### config.mk
export PLATFORM = ihp-sg13g2
export DESIGN_NAME = mul_arbiter
export DESIGN_NICKNAME = d
export VERILOG_FILES = /design/src/rtl/mul_arb_pkg.sv /design/src/rtl/mul_arbiter_mul.sv /design/src/rtl/mul_arbiter.sv
export SDC_FILE = /design/constraint.sdc
export NUM_CORES = 1
export LEC_CHECK = 0
export BUFFER_PORTS_ARGS = -buffer_cell sg13g2_buf_2
export CAP_MARGIN = 20
export CORE_UTILIZATION = 35
export CTS_BUF_LIST = sg13g2_buf_8
export CTS_CLUSTER_SIZE = 6
export DETAILED_ROUTE_END_ITERATION = 10
export PLACE_DENSITY = 0.53
export SLEW_MARGIN = 5
export SYNTH_ARGS = -nofsm -noshare
export SYNTH_HDL_FRONTEND = slang
export SYNTH_HIERARCHICAL = 1
export SYNTH_SLANG_ARGS = --single-unit
### constraint.sdc
create_clock -name CLK -period 5.2 [get_ports CLK]
set_input_delay 0.26 -clock CLK [delete_from_list [all_inputs] [get_ports CLK]]
set_output_delay 0.26 -clock CLK [all_outputs]
set_load 0.005 [all_outputs]
### src/rtl/mul_arb_pkg.sv
// mul_arbiter shared definitions.
// Default sizes, state encoding and round-robin helpers.
package mul_arb_pkg;

  localparam int NREQ_DEF    = 4;
  localparam int MUL_LAT_DEF = 2;

  function automatic int width_of(input int n);
    return (n > 1) ? $clog2(n) : 1;
  endfunction

  localparam int TAG_W = width_of(NREQ_DEF);

  typedef enum logic [1:0] {
    IDLE,
    BUSY,
    RESP
  } state_e;

  // base + off, wrapped into 0..n-1 (base < n, off < n)
  function automatic int rr_add(
    input int base,
    input int off,
    input int n
  );
    int s;
    s = base + off;
    return (s >= n) ? s - n : s;
  endfunction

endpackage

### src/rtl/mul_arbiter_mul.sv
// mul: pipelined 32x32 multiplier, low 32 bits.
// C is valid LAT cycles after A/B become stable.
module mul #(
  parameter int LAT = 2
) (
  input  logic        CLK,
  input  logic        rst_n,
  input  logic [31:0] A,
  input  logic [31:0] B,
  output logic [31:0] C
);

  logic [31:0] prod;
  logic [31:0] pipe_q [LAT];

  assign prod = A * B;

  // product pipeline, one stage per cycle of latency
  always_ff @(posedge CLK or negedge rst_n) begin
    if (!rst_n) begin
      for (int i = 0; i < LAT; i++) begin
        pipe_q[i] <= '0;
      end
    end else begin
      pipe_q[0] <= prod;
      for (int i = 1; i < LAT; i++) begin
        pipe_q[i] <= pipe_q[i-1];
      end
    end
  end

  assign C = pipe_q[LAT-1];

endmodule

### src/rtl/mul_arbiter.sv
// mul_arbiter: round-robin sharing of one multiplier.
// One operation in flight; result returned to its owner.
module mul_arbiter
  import mul_arb_pkg::*;
#(
  parameter int NREQ    = NREQ_DEF,
  parameter int MUL_LAT = MUL_LAT_DEF
) (
  input  logic              CLK,
  input  logic              rst,
  input  logic [NREQ-1:0]   req_valid,
  output logic [NREQ-1:0]   req_ready,
  input  logic [NREQ*32-1:0] req_a,
  input  logic [NREQ*32-1:0] req_b,
  output logic [NREQ-1:0]   resp_valid,
  input  logic [NREQ-1:0]   resp_ready,
  output logic [31:0]       resp_c,
  output logic              busy
);

  localparam int TW = width_of(NREQ);
  localparam int CW = width_of(MUL_LAT);

  state_e          state_q;
  state_e          state_d;
  logic [TW-1:0]   rr_q;
  logic [TW-1:0]   rr_d;
  logic [TW-1:0]   tag_q;
  logic [TW-1:0]   tag_d;
  logic [CW-1:0]   cnt_q;
  logic [CW-1:0]   cnt_d;
  logic [31:0]     a_q;
  logic [31:0]     a_d;
  logic [31:0]     b_q;
  logic [31:0]     b_d;
  logic [31:0]     mul_c;
  logic [TW-1:0]   grant;
  logic            grant_hit;
  logic            rst_n;

  assign rst_n = ~rst;

  // first valid requester at or above rr_q, wrapping
  always_comb begin
    grant_hit = 1'b0;
    grant     = '0;
    for (int i = 0; i < NREQ; i++) begin
      if (!grant_hit &&
          req_valid[TW'(rr_add(int'(rr_q), i, NREQ))]) begin
        grant_hit = 1'b1;
        grant     = TW'(rr_add(int'(rr_q), i, NREQ));
      end
    end
  end

  // handshake outputs; result bus only driven in RESP
  always_comb begin
    req_ready  = '0;
    resp_valid = '0;
    resp_c     = '0;
    if (!rst && state_q == IDLE && grant_hit) begin
      req_ready[grant] = 1'b1;
    end
    if (state_q == RESP) begin
      resp_valid[tag_q] = 1'b1;
      resp_c            = mul_c;
    end
  end

  assign busy = (state_q != IDLE);

  // next state: accept, wait out latency, hold result
  always_comb begin
    state_d = state_q;
    rr_d    = rr_q;
    tag_d   = tag_q;
    cnt_d   = cnt_q;
    a_d     = a_q;
    b_d     = b_q;
    unique case (state_q)
      IDLE: begin
        if (grant_hit) begin
          a_d     = req_a[32*int'(grant) +: 32];
          b_d     = req_b[32*int'(grant) +: 32];
          tag_d   = grant;
          rr_d    = TW'(rr_add(int'(grant), 1, NREQ));
          cnt_d   = CW'(MUL_LAT - 1);
          state_d = BUSY;
        end
      end
      BUSY: begin
        if (cnt_q == '0) begin
          state_d = RESP;
        end else begin
          cnt_d = cnt_q - CW'(1);
        end
      end
      RESP: begin
        if (resp_ready[tag_q]) begin
          state_d = IDLE;
        end
      end
      default: state_d = IDLE;
    endcase
  end

  // state and operand registers
  always_ff @(posedge CLK or posedge rst) begin
    if (rst) begin
      state_q <= IDLE;
      rr_q    <= '0;
      tag_q   <= '0;
      cnt_q   <= '0;
      a_q     <= '0;
      b_q     <= '0;
    end else begin
      state_q <= state_d;
      rr_q    <= rr_d;
      tag_q   <= tag_d;
      cnt_q   <= cnt_d;
      a_q     <= a_d;
      b_q     <= b_d;
    end
  end

  mul #(
    .LAT (MUL_LAT)
  ) u_mul (
    .CLK   (CLK),
    .rst_n (rst_n),
    .A     (a_q),
    .B     (b_q),
    .C     (mul_c)
  );

endmodule
==> results of run 1 <==
==> kinds of logic after synthesis <==
| family | count (synthesis) | share of synthesized area |
|---|---|---|
| muxes | 83 | 0.02886 |
| AOI/OAI and AO/OA | 1026 | 0.1918 |
| buffers and inverters | 517 | 0.1121 |
| and+or+nand+nor | 1879 | 0.2926 |
| DFF | 135 | 0.1242 |
| xor gates and xnor gates | 919 | 0.2505 |
==> area by class of cell <==
cell class	count	area, um2	area share
clock inverter	7	38.10	0.0006993
timing repair buffer	676	5547	0.1018
inverter	83	453.6	0.008325
sequential	135	6613	0.1214
multi-input combinational	3907	40680	0.7466
clock buffer	49	1156	0.02121
==> Yosys cell counts, drive strengths merged <==
cell	instances	share of area
a21o	141	0.034
a21oi	379	0.065
a221oi	38	0.010
a22oi	88	0.018
and2	146	0.025
and3	25	0.0060
and4	13	0.0035
buf	434	0.10
dfrbpq	135	0.12
inv	83	0.0085
mux2	82	0.028
mux4	1	0.00072
nand2	812	0.11
nand2b	85	0.014
nand3	75	0.013
nand3b	15	0.0036
nand4	80	0.016
nor2	354	0.048
nor2b	67	0.011
nor3	42	0.0072
nor4	25	0.0063
o21ai	380	0.065
or2	115	0.020
or3	15	0.0036
or4	10	0.0027
xnor2	712	0.19
xor2	207	0.056
==> through the flow <==
step	cell area (um2)	setup slack, ns
6_report	54490	0.5458
3_5_place_dp	53260	0.1247
4_1_cts	54460	0.09182
5_1_grt	54490	0.04962
2_1_floorplan	53260	1.457
3_3_place_gp	53260	0.1905
==> worst paths after layout <==
check,start,endpoint,slack [ns],cells past startpoint
max,a_q[8],u_mul/pipe_q[63],0.55,28
min in group asynchronous,rst,a_q[2],0.30,2
min,req_b[88],b_q[24],0.16,4
max reg2reg,a_q[8],u_mul/pipe_q[63],0.55,28
max in group asynchronous,rst,u_mul/pipe_q[47],3.53,7
min reg2reg,u_mul/pipe_q[48],u_mul/C[16],0.19,0
==> flip-flops by register name, indices dropped and copies added, names as in the netlist <==
name / count
u_mul/pipe_q: 32
rr_q: 2
tag_q: 2
a_q: 32
u_mul/C: 32
state_q: 2
b_q: 32
cnt_q: 1
==> layer usage <==
layer   vias up  track usage
Metal5        -            0
Metal4       10     0.001351
Metal3      584       0.1716
Metal2    13700       0.2095
Metal1    15660            -
==> worst reg2reg max path, delay by kind of cell, from the launching register on <==
kind,cells,stage delay [ns]
compound gates,13,1.93
xor+xnor,7,1.04
buf+inv,5,0.86
simple gates,3,0.36
flops,1,0.34
==> what timing repair did <==
action / in CTS / in global routing
setup endpoints to repair: 0 / 4
setup buffers: 0 / 3
gates resized for setup: 0 / 0
==> out/results.ini, run 1 <==
[synth]
ys_seq_elements=135
syn_avg_cell_area_um2=11.68
yosys_warnings=4
yosys.cell_types.count=39
synth-seq-area-share=0.1242
syn-cell-area_um2=53260
syn_nets=4825
synthCells=4559

[setup_path]
cp_max_fo=8
path_class=register to register
path_buf_inv=5
path_delay_family=compound AO/OA/AOI/OAI gates
cpMaxStageDelayCell=dfrbpq_1
crit_path_max_incr_delay_ns=0.34
endpoint_kind=register
worstPathArrival_ns=4.86
start_kind=register
required_ns=5.41

[sta]
period_share=0.8950
rsz0062_at_grt=no
fmax_mhz=214.9
drv_fanout=1
slew_violations=0
maxSlewHeadroom=0.7124
skew_ns=0.01876
fin_tns_setup_ns=0
fin_crit_ns=4.654
worst_slew_pin_slew_ns=0.7210
hold_viol=0
finalSetupViolCount=0
hold-worst-slack_ns=0.1642

[route]
highest_layer=Metal5
drt-total-wl_mm=135.3
routed-wl-metal4_mm=4.099
vias=29960
post_drt_wl_per_cell_um=27.86
wl_metal2_mm=63.97
viasPerCell=6.168
dr.first_iter.drc_count=1484
firstDrtPassIters=5
metal3WireLength_mm=67.21
drc=0
final_antenna_net_count=0

[cells_and_area]
drive_above_1_share=0.08730
fin_nets=5118
final_common_cell=nand2_1
post-route-util=0.3626
instances_no_fill=4857
n_antenna_cell=0
layout_common_cells=nand2_1, xnor2_1, o21ai_1
area_growth_pct=2.299
fill_cells=10250

[outcome]
status=complete, but fails checks
violations=fanout limit

[clock_tree]
path_clk_slew_ns=0.04
htreeDepth=5
clock_sinks=135
cts_inserted_buffers=49
cts_hold_buf=0
cts_tree=built
insertion_delay_ns=0.35
root_buffer=buf_8
max-clock-path-buffers=3

[global_routing]
grt_usage=0.09497
grt_max_degree=17
overflow=0
grt_pass1_wl_mm=203.7
grt_pass1_vias=29780
antenna_found_initial=1

[floorplanning]
well_tap_count=0
core_area_um2=150300
io_pins=307
die-area_um2=180700
placementRows=102
start_util=0.3544
die_y_um=425.1
die_width_um=425.1

[placed_design]
dp_cells=4798
gp_congestion=0.6518
io_buffers=306
dp_hpwl_mm=115.2

[hold_path]
min_path_type=primary input to register

[flow_run]
maxCapViolCount=0

Power of run 1 is not shown: default switching activity piles up to over one toggle a cycle in this logic, so the estimate is an artifact.
==> inputs of run 2 (changes only) <==
--- a/config.mk
+++ b/config.mk
@@ -11,7 +11,7 @@
 export CTS_BUF_LIST = sg13g2_buf_8
 export CTS_CLUSTER_SIZE = 6
 export DETAILED_ROUTE_END_ITERATION = 10
-export PLACE_DENSITY = 0.53
+export PLACE_DENSITY = 0.63
 export SLEW_MARGIN = 5
 export SYNTH_ARGS = -nofsm -noshare
 export SYNTH_HDL_FRONTEND = slang
==> out/results.ini, run 2 (synthesis results as in run 1) <==
[route]
vias=30060  ; was 29960
viasPerCell=6.212  ; was 6.168
drc=0  ; unchanged
final_antenna_net_count=0  ; unchanged
post_drt_wl_per_cell_um=26.53  ; was 27.86 um
drt-total-wl_mm=128.4  ; was 135.3 mm
firstDrtPassIters=5  ; unchanged
dr.first_iter.drc_count=1609  ; was 1484

[floorplanning]
io_pins=307  ; unchanged
placementRows=102  ; unchanged
start_util=0.3544  ; unchanged
die-area_um2=180700  ; unchanged
die_y_um=425.1  ; unchanged
well_tap_count=0  ; unchanged
core_area_um2=150300  ; unchanged
die_width_um=425.1  ; unchanged

[cells_and_area]
instances_no_fill=4839  ; was 4857
layout_common_cells=nand2_1, xnor2_1, o21ai_1  ; unchanged
final_common_cell=nand2_1  ; unchanged
area_growth_pct=1.952  ; was 2.299%
drive_above_1_share=0.08557  ; was 0.08730
fin_nets=5099  ; was 5118

[setup_path]
start_kind=register  ; unchanged
required_ns=5.40  ; was 5.41 ns
cp_common_cell=xor2_1
path_class=register to register  ; unchanged
path_buf_inv=2  ; was 5
cp_max_fo=8  ; unchanged
endpoint_kind=register  ; unchanged
crit_path_max_incr_delay_ns=0.30  ; was 0.34 ns
cpMaxStageDelayCell=a221oi_1  ; was dfrbpq_1
path_delay_family=simple AND/OR/NAND/NOR gates  ; was compound AO/OA/AOI/OAI gates
worstPathArrival_ns=4.91  ; was 4.86 ns

[clock_tree]
root_buffer=buf_8  ; unchanged
cts_inserted_buffers=49  ; unchanged
cts_setup_buffers=0  ; unchanged
cts.repair.resized=0  ; unchanged
max-clock-path-buffers=3  ; unchanged
cts_hold_buf=0  ; unchanged
cts_tree=built  ; unchanged
insertion_delay_ns=0.34  ; was 0.35 ns
clock_sinks=135  ; unchanged
htreeDepth=5  ; unchanged
path_clk_slew_ns=0.04  ; about the same

[placed_design]
io_buffers=306  ; unchanged
dp_hpwl_mm=110.1  ; was 115.2 mm
gp_congestion=0.6541  ; was 0.6518
dp_cells=4782  ; was 4798

[global_routing]
antenna_found_initial=0  ; was 1
grt_pass1_vias=29110  ; was 29780
grt_usage=0.08976  ; was 0.09497
grt_pass1_wl_mm=195.0  ; was 203.7 mm
grt_max_degree=17  ; unchanged
overflow=0  ; unchanged

[outcome]
status=complete, but fails checks  ; unchanged
violations=fanout limit  ; unchanged

[sta]
rsz0062_at_grt=no  ; unchanged
drv_fanout=1  ; unchanged
finalSetupViolCount=0  ; unchanged
hold-worst-slack_ns=0.1780  ; was 0.1642 ns
hold_viol=0  ; unchanged
worst_slew_pin_slew_ns=0.5461  ; was 0.7210 ns
skew_ns=0.01539  ; was 0.01876 ns
maxSlewHeadroom=0.7822  ; was 0.7124
fin_tns_setup_ns=0  ; unchanged
fmax_mhz=212.7  ; was 214.9 MHz
period_share=0.9041  ; was 0.8950
slew_violations=0  ; unchanged
fin_crit_ns=4.701  ; was 4.654 ns

[flow_run]
maxCapViolCount=0  ; unchanged

[hold_path]
min_path_type=primary input to register  ; unchanged

## run 2: cell types whose count changed in the layout (fill, tap and decap cells not counted), sizes merged
cell / change
buf: -19
antennanp: +1
## run 2: worst reg2reg max path: cells and delay by family (launching register included)
family / cells / stage delay (ns)
AO/OA/AOI/OAI: 8 / 1.41
XOR/XNOR: 6 / 1.03
buffers and inverters: 2 / 0.42
flip-flops: 1 / 0.27
AND/OR/NAND/NOR: 9 / 1.43
## run 2: path summary, 6_finish.rpt
path                             startpoint               end  slack (ns)  cells after the start
max                                  b_q[4]  u_mul/pipe_q[63]        0.50                     25
min                               req_b[65]            b_q[1]        0.18                      4
max reg2reg                          b_q[4]  u_mul/pipe_q[63]        0.50                     25
min reg2reg                u_mul/pipe_q[33]        u_mul/C[1]        0.19                      0
max in group asynchronous               rst       u_mul/C[28]        3.56                      7
min in group asynchronous               rst           b_q[30]        0.35                      2
## run 2: area by class of cell
| cell class | instances | area, um2 |
|---|---|---|
| clock buffers | 49 | 1156 |
| diodes | 1 | 5.443 |
| multi-input cells | 3907 | 40680 |
| flip-flops and latches | 135 | 6613 |
| clock inverters | 7 | 38.10 |
| fillers | 10100 | 95970 |
| inverters | 83 | 453.6 |
| repair buffers | 657 | 5356 |
## run 2: per-stage QoR
stage	worst slack [ns]	utilization	cell area [um2]
floorplan	1.457	-	53260
global placement	0.6297	0.3534	53100
detailed placement	0.5448	0.3534	53100
CTS	0.5263	0.3613	54300
global route	0.06048	0.3613	54300
finish	0.4989	0.3613	54300
## run 2: layer usage
| layer | vias up | track usage | wire [um] |
|---|---|---|---|
| Metal5 | - | 0 | 26 |
| Metal3 | 722 | 0.1601 | 62560 |
| Metal1 | 15620 | - | - |
| Metal4 | 9 | 0.0009385 | 4847 |
| Metal2 | 13710 | 0.2010 | 60940 |
Power of run 2 is left out for the same reason.
==> inputs of run 3 (changes only) <==
--- a/config.mk
+++ b/config.mk
@@ -5,6 +5,7 @@
 export SDC_FILE = /design/constraint.sdc
 export NUM_CORES = 1
 export LEC_CHECK = 0
+export ABC_AREA = 1
 export BUFFER_PORTS_ARGS = -buffer_cell sg13g2_buf_2
 export CAP_MARGIN = 20
 export CORE_UTILIZATION = 35
==> out/results.ini, run 3 <==
[cells_and_area]
fill_cells=9009  ; was 10100
final_common_cell=nand2_1  ; unchanged
layout_common_cells=nand2_1, xnor2_1, xor2_1  ; was nand2_1, xnor2_1, o21ai_1
fin_nets=4955  ; was 5099
area_growth_pct=4.984  ; was 1.952%
drive_above_1_share=0.1074  ; was 0.08557
final_area_um2=49530  ; was 54300 um2

[synth]
syn_nets=4606  ; was 4825
ys_seq_elements=135  ; unchanged
synth.top_cell.area_share=0.1529  ; was 0.1941
yosys-top-cells-count=nand2_1, xnor2_1, xor2_1, inv_1, nor2_1  ; was nand2_1, xnor2_1, o21ai_1, a21oi_1, nor2_1
yosys.area.top_type=nand2_1  ; was xnor2_1
synthTopCellsByArea=nand2_1, dfrbpq_1, xnor2_1  ; was xnor2_1, dfrbpq_1, nand2_1
yosysMostFrequentCell=nand2_1  ; unchanged
yosys_warnings=4  ; unchanged
yosys.cell_types.count=32  ; was 39
synthCells=4340  ; was 4559
syn-cell-area_um2=47180  ; was 53260 um2
synth-seq-area-share=0.1402  ; was 0.1242
syn_avg_cell_area_um2=10.87  ; was 11.68 um2
ys.flop_type=dfrbpq_1  ; unchanged

[hold_path]
min_from=req_a[2]  ; was req_b[65]
min_to=a_q[2]  ; was b_q[1]
min_path_type=primary input to register  ; unchanged
hold_path_depth=3  ; was 4

[setup_path]
reg2reg_from=a_q[2]  ; was b_q[4]
cp_max_fo=8  ; unchanged
cpMaxStageDelayCell=dfrbpq_1  ; was a221oi_1
endpoint_kind=register  ; unchanged
required_ns=5.42  ; was 5.40 ns
crit_path_max_incr_delay_ns=0.28  ; was 0.30 ns
reg2reg_to=u_mul/pipe_q[54]  ; was u_mul/pipe_q[63]
worstPathArrival_ns=4.64  ; was 4.91 ns
path_class=register to register  ; unchanged
crit_path_start=a_q[2]  ; was b_q[4]
r2r_slack_ns=0.78  ; was 0.50 ns
worstRegToRegCells=35  ; was 25
start_kind=register  ; unchanged

[sta]
fin_crit_ns=4.421  ; was 4.701 ns
drv_fanout=1  ; unchanged
finalSetupViolCount=0  ; unchanged
slew_violations=0  ; unchanged
maxSlewHeadroom=0.8645  ; was 0.7822
skew_ns=0.01444  ; was 0.01539 ns
fmax_mhz=226.2  ; was 212.7 MHz
worst_slew_pin_slew_ns=0.3397  ; was 0.5461 ns
hold_viol=0  ; unchanged
period_share=0.8503  ; was 0.9041
fin_tns_setup_ns=0  ; unchanged
rsz0062_at_grt=no  ; unchanged
final.setup.worst_slack_ns=0.7786  ; was 0.4989 ns

[clock_tree]
cts_inserted_buffers=49  ; unchanged
max-clock-path-buffers=3  ; unchanged
cts_setup_buffers=0  ; unchanged
cts.repair.resized=0  ; unchanged
cts_tree=built  ; unchanged
clock_sinks=135  ; unchanged
path_clk_slew_ns=0.03  ; was 0.04 ns
htreeDepth=5  ; unchanged
root_buffer=buf_8  ; unchanged
cts_hold_buf=0  ; unchanged
insertion_delay_ns=0.35  ; was 0.34 ns

[floorplanning]
die-area_um2=161700  ; was 180700 um2
die_y_um=402.2  ; was 425.1 um
io_pins=307  ; unchanged
start_util=0.3545  ; was 0.3544
well_tap_count=0  ; unchanged
placementRows=96  ; was 102
die_width_um=402.2  ; was 425.1 um
core_area_um2=133100  ; was 150300 um2

[route]
drt-total-wl_mm=108.6  ; was 128.4 mm
vias=26270  ; was 30060
drc=0  ; unchanged
viasPerCell=5.596  ; was 6.212
dr.first_iter.drc_count=1117  ; was 1609
firstDrtPassIters=5  ; unchanged
post_drt_wl_per_cell_um=23.12  ; was 26.53 um
final_antenna_net_count=0  ; unchanged

[flow_run]
maxCapViolCount=0  ; unchanged

[global_routing]
overflow=0  ; unchanged
grt_max_degree=17  ; unchanged
grt_usage=0.08601  ; was 0.08976
grt_pass1_wl_mm=165.1  ; was 195.0 mm
antenna_found_initial=2  ; was 0
grt_pass1_vias=25970  ; was 29110

[placed_design]
dp_slack_ns=0.7875  ; was 0.5448 ns
dp_hpwl_mm=94.19  ; was 110.1 mm
gp_congestion=0.6151  ; was 0.6541
io_buffers=306  ; unchanged
placed_area_um2=48330  ; was 53100 um2

[outcome]
status=complete, but fails checks  ; unchanged
violations=fanout limit  ; unchanged

[run 3: changes by cell type in the layout (fill, tap and decap cells not counted), moves of 86 or more]
cell,change
a21o_1,-86
xnor2_1,-277
or2_1,-107
o21ai_1,-314
inv_1,+315
nand2_1,+200
xor2_1,+201
buf_1,-113
nor2b_1,+120
nand3_1,+246
[run 3: cell families (layout without fill, tap and decap cells)]
group                  Yosys count  count (layout)  synth area share
other                            0               1                 0
AND/OR/NAND/NOR               2206            2206            0.3782
AO/OA/AOI/OAI                  514             514            0.1052
XOR/XNOR                       843             843            0.2594
buffers and inverters          642             996            0.1170
flip-flops                     135             135            0.1402
[run 3: per-stage QoR]
| stage | hold slack, ns | utilization | instances |
|---|---|---|---|
| CTS | 0.07598 | 0.3722 | 4694 |
| global route | 0.06619 | 0.3722 | 4694 |
| global placement | 0.1839 | 0.3632 | 4638 |
| floorplan | 0.1836 | - | 4340 |
| detailed placement | 0.1842 | 0.3632 | 4638 |
| finish | 0.1379 | 0.3722 | 4695 |
[run 3: metal layers]
layer   routed length, um  up-vias  global-route usage
Metal4               3070        2           0.0007488
Metal5                 13        -                   0
Metal2              53180    11630              0.1912
Metal1                  -    14180                   -
Metal3              52290      461              0.1545
[run 3: worst max-delay path, delay by kind of cell, from the launching register on]
family | cells | cell delay [ns]
AND/OR/NAND/NOR | 18 | 1.89
XOR/XNOR | 6 | 0.86
AO/OA/AOI/OAI | 6 | 0.69
buffers and inverters | 5 | 0.60
flip-flops | 1 | 0.28
[run 3: area by class of cell]
class,instances,area (um2),area share
Antenna cell,1,5.443,0.0001099
Timing Repair Buffer,536,4458,0.09000
Multi-Input combinational cell,3563,35050,0.7075
Sequential cell,135,6613,0.1335
Clock inverter,7,38.10,0.0007693
Clock buffer,49,1156,0.02333
Inverter,404,2215,0.04473
[run 3: how the worst max path moves through the flow]
stage	cells past startpoint	slack (ns)	endpoint
after floorplan	35	1.65	u_mul/pipe_q[63]
after global placement	44	0.89	u_mul/pipe_q[63]
after detailed placement	44	0.79	u_mul/pipe_q[63]
after CTS	44	0.74	u_mul/pipe_q[63]
after global routing	44	0.19	u_mul/pipe_q[62]
final	35	0.78	u_mul/pipe_q[54]
Power of run 3 is left out for the same reason.
